===== config.mk =====
export PLATFORM = ihp-sg13g2
export DESIGN_NAME = fetch_ctrl
export DESIGN_NICKNAME = d
export VERILOG_FILES = /design/src/rtl/fetch_ctrl_pkg.sv /design/src/rtl/fetch_perf_cnt.sv /design/src/rtl/fetch_ctrl.sv
export SDC_FILE = /design/constraint.sdc
export NUM_CORES = 1
export LEC_CHECK = 0
export CORE_MARGIN = 24
export CORE_UTILIZATION = 61
export DETAILED_ROUTE_END_ITERATION = 10
export DONT_BUFFER_PORTS = 1
export PLACE_DENSITY = 0.79
export SYNTH_ARGS = -nofsm -noshare
export SYNTH_HDL_FRONTEND = slang
export SYNTH_SLANG_ARGS = --single-unit

===== constraint.sdc =====
create_clock -name CLK -period 1.2 [get_ports CLK]
set_input_delay 0.24 -clock CLK [delete_from_list [all_inputs] [get_ports CLK]]
set_output_delay 0.24 -clock CLK [all_outputs]
set_load 0.01 [all_outputs]

===== src/rtl/fetch_ctrl_pkg.sv =====
// rtl/fetch_ctrl_pkg.sv - shared state encoding and widths for the fetch sequencer
package fetch_ctrl_pkg;

    localparam int BOOT_CNT_W  = 4;
    localparam int FLUSH_CNT_W = 2;

    localparam logic PCSEL_SEQ = 1'b0;
    localparam logic PCSEL_TGT = 1'b1;

    typedef enum logic [2:0] {
        ST_IDLE   = 3'd0,
        ST_BOOT   = 3'd1,
        ST_RUN    = 3'd2,
        ST_STALL  = 3'd3,
        ST_REDIR  = 3'd4,
        ST_HALTED = 3'd5
    } state_e;

endpackage


===== src/rtl/fetch_perf_cnt.sv =====
// rtl/fetch_perf_cnt.sv - 16-bit saturating event counter with synchronous clear
module fetch_perf_cnt (
    input  logic        clk,
    input  logic        clr,
    input  logic        inc,
    output logic [15:0] count
);

    logic [15:0] count_q;
    logic [15:0] count_d;

    always_comb begin
        count_d = count_q;
        if (inc && (count_q != 16'hFFFF)) begin
            count_d = count_q + 16'd1;
        end
    end

    always_ff @(posedge clk) begin
        if (clr) begin
            count_q <= '0;
        end else begin
            count_q <= count_d;
        end
    end

    assign count = count_q;

endmodule


===== src/rtl/fetch_ctrl.sv =====
// rtl/fetch_ctrl.sv - IF-stage sequencer (boot, stall, redirect, halt); FETCH_CTRL_PERF_EN adds STALL_CNT/REDIR_CNT
module fetch_ctrl
    import fetch_ctrl_pkg::*;
#(
    parameter int ADDR_W      = 32,
    parameter int BOOT_CYCLES = 2,
    parameter int FLUSH_SLOTS = 1
) (
    input  logic              CLK,
    input  logic              RST,
    input  logic              START,
    input  logic              HALT_REQ,
    input  logic              STALL,
    input  logic              BR_TAKEN,
    input  logic [ADDR_W-1:0] BR_TARGET,
    output logic              CNTEN,
    output logic              PCsel,
    output logic [ADDR_W-1:0] PC_TGT,
    output logic              IFID_WE,
    output logic              IFID_FLUSH,
    output logic              BUSY,
    output logic [2:0]        STATE
`ifdef FETCH_CTRL_PERF_EN
    ,
    output logic [15:0]       STALL_CNT,
    output logic [15:0]       REDIR_CNT
`endif
);

    localparam logic [BOOT_CNT_W-1:0] BOOT_LOAD  = BOOT_CNT_W'(BOOT_CYCLES - 1);
    localparam logic [BOOT_CNT_W-1:0] FLUSH_LOAD = BOOT_CNT_W'(FLUSH_CNT_W'(FLUSH_SLOTS - 1));

    state_e                  state_q,  state_d;
    logic [BOOT_CNT_W-1:0]   cnt_q,    cnt_d;
    logic [ADDR_W-1:0]       pc_tgt_q, pc_tgt_d;

    always_comb begin
        state_d  = state_q;
        cnt_d    = cnt_q;
        pc_tgt_d = pc_tgt_q;
        unique case (state_q)
            ST_IDLE: begin
                if (START) begin
                    state_d = ST_BOOT;
                    cnt_d   = BOOT_LOAD;
                end
            end
            ST_BOOT: begin
                if (HALT_REQ) begin
                    state_d = ST_HALTED;
                end else if (cnt_q == '0) begin
                    state_d = ST_RUN;
                end else begin
                    cnt_d = cnt_q - 1'b1;
                end
            end
            ST_RUN, ST_STALL: begin
                // a stall coinciding with a branch is dropped: its slot gets flushed anyway
                if (HALT_REQ) begin
                    state_d = ST_HALTED;
                end else if (BR_TAKEN) begin
                    state_d  = ST_REDIR;
                    pc_tgt_d = BR_TARGET;
                    cnt_d    = FLUSH_LOAD;
                end else if (STALL) begin
                    state_d = ST_STALL;
                end else begin
                    state_d = ST_RUN;
                end
            end
            ST_REDIR: begin
                if (HALT_REQ) begin
                    state_d = ST_HALTED;
                end else if (BR_TAKEN) begin
                    pc_tgt_d = BR_TARGET;
                    cnt_d    = FLUSH_LOAD;
                end else if (cnt_q == '0) begin
                    state_d = ST_RUN;
                end else begin
                    cnt_d = cnt_q - 1'b1;
                end
            end
            ST_HALTED: begin
                if (START) begin
                    state_d = ST_RUN;
                end
            end
            default: state_d = ST_IDLE;
        endcase
    end

    always_ff @(posedge CLK) begin
        if (RST) begin
            state_q  <= ST_IDLE;
            cnt_q    <= '0;
            pc_tgt_q <= '0;
        end else begin
            state_q  <= state_d;
            cnt_q    <= cnt_d;
            pc_tgt_q <= pc_tgt_d;
        end
    end

    // the counter sits at FLUSH_LOAD only in the first cycle of a (re)started redirect
    always_comb begin
        CNTEN      = 1'b0;
        PCsel      = PCSEL_SEQ;
        IFID_WE    = 1'b0;
        IFID_FLUSH = 1'b0;
        unique case (state_q)
            ST_BOOT: IFID_FLUSH = 1'b1;
            ST_RUN: begin
                CNTEN   = 1'b1;
                IFID_WE = 1'b1;
            end
            ST_REDIR: begin
                CNTEN      = 1'b1;
                IFID_WE    = 1'b1;
                IFID_FLUSH = 1'b1;
                PCsel      = (cnt_q == FLUSH_LOAD) ? PCSEL_TGT : PCSEL_SEQ;
            end
            default: ;
        endcase
    end

    assign BUSY   = (state_q != ST_IDLE) && (state_q != ST_HALTED);
    assign STATE  = state_q;
    assign PC_TGT = pc_tgt_q;

`ifdef FETCH_CTRL_PERF_EN
    logic redir_entry;

    assign redir_entry = (state_d == ST_REDIR) && ((state_q != ST_REDIR) || BR_TAKEN);

    fetch_perf_cnt u_stall_cnt (
        .clk   (CLK),
        .clr   (RST),
        .inc   (state_q == ST_STALL),
        .count (STALL_CNT)
    );

    fetch_perf_cnt u_redir_cnt (
        .clk   (CLK),
        .clr   (RST),
        .inc   (redir_entry),
        .count (REDIR_CNT)
    );
`endif

endmodule


==> qor.yml, run 1 <==
maxSlewViolCount: 0
layout-drive-gt1-share: 0.0971
drv_fanout: 0
core_area_mm2: 0.00548
routed_via_density: 5.65
crit_required_ns: 0.96
cts_made_buffers: 9
nWellTaps: 0
drv_cap: 0
ys.flop_type: "dfrbpq_1"
synthToLayoutAreaGrowth_pct: 12.1
cts-root-buf: "buf_4"
io_pins: 78
vias: 1571
drtPass1Iterations: 4
grt_use_metal3: 0.106
leakage_nw: 111
slew_headroom: 0.920
tns_ns: 0
clk_latency_ns: 0.22
slowest_stage: "dfrbpq_2"
cp_common_cell: "and2_1"
hold_violations: 0
io_buffer_count: 0
status: "complete, no violations"
nets: 317
p_seq_frac: 0.598
grt_max_degree: 40
dp.cells: 266
ir_drop_mv: 12.6
power.total_mw: 3.46
cts_hold_buf: 0
metal4_usage: 0
syn_inst: 222
synth_common_cells: "69 x nand2_1, 41 x a21oi_1, 39 x dfrbpq_1, 13 x nor2_1"
ys_ff_latch: 39
p_sw_mw: 0.868
start_util: 0.650
drtAntennaViolNets: 0
worst_setup_path_end_kind: "output port"
clockBufferDepth: 2
syn-cell-area_mm2: 0.00356
synth_top_area_cell: "dfrbpq_1"
antenna_found_initial: 0
worstMarginPinSlew_ns: 0.201
cp_max_fo: 8
fin_crit_ns: 1.12
wirelength_mm: 7.12
max_freq_mhz: 894
synthTopCellsByArea: "dfrbpq_1 54%, nand2_1 14%, a21oi_1 10%"
grt_pass1_wl_mm: 11.1
path_cells: "nor2_1 > buf_2 > and2_1 > and2_1"
power.internal_mw: 2.59
htree_levels: 3
synth_warnings: 1
crit_buf_inv: 1
setup_viol: 0
reg2reg_depth: 6
path_clk_slew_ns: 0.04
cts_tree: "built"
drc_errors: 0
finClkSkew_ns: 0.00566
busiest_layer: "Metal2"
instances_no_fill: 278
avgSynthCellArea_um2: 16.0
clock-sinks: 39
whs_path_depth: 1
ys_types: 26
crit_type: "reg -> out"
crit_path_max_incr_delay_ns: 0.22
grtUsagemetal2: 0.166
synth_most_common_cell: "nand2_1"
power_density_mw_per_mm2: 865
die_w_um: 124
grt_util_all_layers: 0.0663
diodes: 0
die_h_um: 124
overflow: 0
p_clk_frac: 0.159
gp_congestion: 0.525
grt_pass1_vias: 1596
worst-path-stages: 4
pwr-share-comb: 0.243
std_cell_rows: 19
drt_iter0_drc: 109
crit_family: "simple AND/OR/NAND/NOR gates"
synth_top_area_frac: 0.536
crit_arrival_ns: 0.88
switching_share: 0.251
crit_path_start_kind: "flop"
place_hpwl_mm: 5.83
hp-class: "in -> reg"
dieArea_mm2: 0.0155
post-route-period-util: 0.932
wl_per_cell_um: 25.6
ys_seq_area_frac: 0.536
==> what timing repair did <==
item | CTS | global route
hold endpoints to repair | 0 | 0
resized for setup | 1 | 9
gates cloned | 0 | 0
setup endpoints to repair | 1 | 32
pin swaps | 0 | 2
setup buffers | 0 | 2
==> sequential cells by signal (all words and copies together), names as in the netlist <==
name    flops
STATE       3
PC_TGT     32
cnt_q       4
==> metrics by stage <==
step	hold slack (ns)	setup slack (ns)	instance area (µm²)	utilization
5_1_grt	0.0433	-0.0101	3990	0.729
3_3_place_gp	0.281	0.118	3800	0.693
2_1_floorplan	0.264	0.155	3840	-
6_report	0.0662	0.0812	3990	0.729
3_5_place_dp	0.284	0.0796	3800	0.693
4_1_cts	0.0717	0.00555	3940	0.719
==> kinds of logic after synthesis <==
kind of cell,Yosys count,synth area share
buffers and inverters,22,0.0764
XOR/XNOR,2,0.00815
other,1,0.00204
flip-flops,39,0.536
AO/OA/AOI/OAI,55,0.151
AND/OR/NAND/NOR,103,0.226
==> layout make-up <==
cell class | instances | area [µm²]
inverters | 6 | 32.7
clock inverters | 1 | 5.44
fillers | 250 | 1490
tie cells | 39 | 283
repair buffers | 24 | 232
clock buffers | 9 | 131
flip-flops and latches | 39 | 1910
multi-input cells | 160 | 1400
==> final timing paths <==
check,startpoint,endpoint,slack [ns]
worst max-delay path,STATE[0],PCsel,0.08
worst min-delay path,RST,cnt_q[2],0.07
worst max register to register,STATE[1],cnt_q[2],0.09
worst min register to register,cnt_q[3],cnt_q[3],0.30
==> worst reg2reg max path: stages, from the launching register on <==
cell and delay (ns):
dfrbpq_1 0.22, buf_1 0.15, nor4_1 0.18, a221oi_1 0.07
buf_1 0.14, or3_1 0.18, a21oi_2 0.06
==> layer usage <==
metal | wire length [µm] | up-vias
Metal2 | 3680 | 694
Metal4 | 136 | 0
Metal3 | 3300 | 35
Metal5 | 0 | -
Metal1 | - | 842
==> cells in the final DEF (no fill, tap or decap) <==
cell type	synthesis	routed
nor4_2	0	1
tiehi	1	39
buf_1	5	15
nand3b_1	1	1
dfrbpq_1	39	37
nand2b_2	1	2
a22oi_1	1	1
a21oi_1	41	41
or3_1	1	1
nor2b_2	1	1
buf_8	6	1
nor4_1	2	1
a21oi_2	1	1
nand2_1	69	69
dfrbpq_2	0	2
o21ai_1	6	6
nor3_1	3	3
nor2_2	0	2
nor2_1	13	11
nand2b_1	2	1
a21o_1	1	1
nand3_1	2	2
and2_1	3	3
a221oi_1	5	5
inv_1	6	7
buf_2	2	3
nor2b_1	5	5
buf_4	3	14
xnor2_1	2	2
==> power groups by stage <==
| stage | Combinational, mW | Sequential (mW) | Clock (mW) |
|---|---|---|---|
| 4_1_cts | 0.779 | 2.06 | 0.564 |
| 3_5_place_dp | 0.772 | 2.08 | 0 |
| 6_report | 0.839 | 2.07 | 0.549 |
| 2_1_floorplan | 0.648 | 2.06 | 0 |
| 5_1_grt | 0.945 | 2.09 | 0.627 |
| 3_3_place_gp | 0.755 | 2.08 | 0 |
Note: power is estimated with default switching activity, not from simulation.
==> run 2: changes to the inputs <==
- CORE_UTILIZATION: 61 -> 55
- PLACE_DENSITY: 0.79 -> 0.73
==> run 2 against run 1 <==
  * Total power is 0.26% higher
  * Critical path depth is 1 lower
  * Setup slack better by 0.0055 ns
  * Clock-buffer cell count stayed put
  * Non-clock buffer count stayed put
  * Clock skew is 0.0021 ns lower
  * Worst hold slack better by 0.0038 ns
  * First-iteration DRC count is 19% higher
  * Sequential power hardly changed
  * Critical path type unchanged
  * Largest cell class unchanged
  * Highest routed layer unchanged
==> qor.yml, run 2 (synthesis gave the netlist of run 1 again) <==
pwr-share-comb: 0.238  # -0.005
crit_type: "reg -> out"
fin_crit_ns: 1.11  # -0.00555 ns
r2r_end: "cnt_q[2]"
diodes: 0  # unchanged
switching_share: 0.252  # +0.000514
crit_path_max_incr_delay_ns: 0.23  # about the same
dp_slack_ns: 0.0484  # -0.0312 ns
drtPass1Iterations: 4  # unchanged
ir_drop_mv: 9.79  # -22%
maxSlewViolCount: 0  # unchanged
layout_setup_ws_ns: 0.0867  # +0.00555 ns
die_h_um: 128  # +3.3%
worstMarginPinSlew_ns: 0.231  # +0.0302 ns
reg2reg_depth: 6  # unchanged
finClkSkew_ns: 0.00358  # -0.00207 ns
cts_made_buffers: 9  # unchanged
drtAntennaViolNets: 0  # unchanged
p_clk_frac: 0.161  # +0.002
drv_cap: 0  # unchanged
dp.cells: 267  # +0.38%
hp-start: "RST"
instances_no_fill: 278  # unchanged
synthToLayoutAreaGrowth_pct: 12.2  # about the same
htree_levels: 3  # unchanged
overflow: 0  # unchanged
drc_errors: 0  # unchanged
r2r_slack_ns: 0.11  # +0.02 ns
drt_iter0_drc: 130  # +19%
largest_register_ffs: 32  # unchanged
r2r-start: "STATE[1]"
start_util: 0.588  # -0.0621
wl_per_cell_um: 26.2  # +2.5%
grt_max_degree: 40  # unchanged
routed_via_density: 5.61  # -0.70%
status: "complete, no violations"
place_area_mm2: 0.00380  # about the same
fin_area_mm2: 0.00400  # about the same
wirelength_mm: 7.29  # +2.5%
grt_pass1_wl_mm: 10.8  # -2.5%
clock-sinks: 39  # unchanged
max_freq_mhz: 898  # +0.50%
crit_arrival_ns: 0.87  # about the same
whs_ns: 0.0700  # +0.00380 ns
crit_required_ns: 0.96  # about the same
fin_util: 0.660  # -0.0690
slowest_stage: "dfrbpq_1"
post-route-period-util: 0.928  # -0.00462
path_cells: "buf_1 > xnor2_1 > nor2_2"
std_cell_rows: 20  # +1
clockBufferDepth: 2  # unchanged
grt_util_all_layers: 0.0616  # -0.00471
p_seq_frac: 0.600  # +0.002
grt_pass1_vias: 1589  # -0.44%
io_buffer_count: 0  # unchanged
path_clk_slew_ns: 0.04  # about the same
worst_setup_path_end_kind: "output port"
nets: 317  # unchanged
layout-drive-gt1-share: 0.0971  # unchanged
cts_tree: "built"
leakage_nw: 145  # +30%
power_density_mw_per_mm2: 867  # +0.16%
drv_fanout: 0  # unchanged
vias: 1560  # -0.70%
clk_latency_ns: 0.22  # about the same
place_hpwl_mm: 5.77  # -1.1%
final_common_cell: "nand2_1"
setup_viol: 0  # unchanged
hp-class: "in -> reg"
dieArea_mm2: 0.0165  # +6.6%
slew_headroom: 0.908  # -0.0120
final_cell_mix: "69 x nand2_1, 41 x a21oi_1, 39 x tiehi, 37 x dfrbpq_1, 16 x buf_1"
cp_max_fo: 6  # -2
hold_end: "cnt_q[2]"
die_w_um: 128  # +3.3%
nWellTaps: 0  # unchanged
antenna_found_initial: 0  # unchanged
io_pins: 78  # unchanged
gp_congestion: 0.498  # -5.1%
p_sw_mw: 0.872  # +0.46%
crit_path_start_kind: "flop"
whs_path_depth: 1  # unchanged
cts_hold_buf: 0  # unchanged
power.internal_mw: 2.59  # +0.19%
hold_violations: 0  # unchanged
cts-root-buf: "buf_4"
crit_path_start: "STATE[1]"
core_area_mm2: 0.00606  # +11%
rsz0062_at_grt: "true"
==> run 2: cell types whose count changed in the layout (fill, tap and decap cells not counted) <==
| cell | change |
|---|---|
| nor2_1 | -1 |
| buf_8 | +2 |
| buf_1 | +1 |
| buf_4 | -5 |
| buf_2 | +2 |
| nor2_2 | +1 |
==> run 2: repair_timing <==
item	4_1_cts	5_1_grt
setup buffers	0	1
pin swaps	0	0
resized for setup	2	9
setup endpoints to repair	4	36
==> run 2: worst max-delay path: cells and delay by family (launching register included) <==
family | cells | cell delay (ns)
AND/OR/NAND/NOR | 1 | 0.13
flip-flops | 1 | 0.23
buffers and inverters | 1 | 0.17
XOR/XNOR | 1 | 0.12
==> run 2: worst max path at each step <==
stage	end	depth (start not counted)
4_1_cts	PCsel	4
3_5_place_dp	STATE[2]	6
6_report	IFID_WE	3
3_3_place_gp	STATE[2]	6
5_1_grt	STATE[2]	6
2_1_floorplan	cnt_q[2]	6
==> run 2: metal layers <==
layer   GRT usage  up-vias  wire [µm]
Metal1          -      840          -
Metal2      0.164      690       4080
Metal3     0.0908       30       3060
Metal5          0        -          0
Metal4          0        0        146
==> run 2: stage by stage <==
stage,setup TNS [ns],total power [mW]
2_1_floorplan,0,2.70
3_3_place_gp,0,2.84
3_5_place_dp,0,2.86
4_1_cts,0,3.42
5_1_grt,-0.0181,3.66
6_report,0,3.46
==> run 2: power groups by stage <==
stage	registers (mW)	logic, mW	clock network, mW
after global placement	2.09	0.756	0
final	2.08	0.826	0.559
after detailed placement	2.09	0.766	0
after floorplan	2.06	0.648	0
after CTS	2.07	0.774	0.578
after global routing	2.10	0.941	0.624
==> run 2: area by class of cell <==
cell class                 instances  area [µm²]
fill                             308        2060
sequential                        39        1910
multi-input combinational        160        1400
tie                               39         283
timing repair buffer              24         232
clock buffer                       9         131
inverter                           6        32.7
clock inverter                     1        5.44
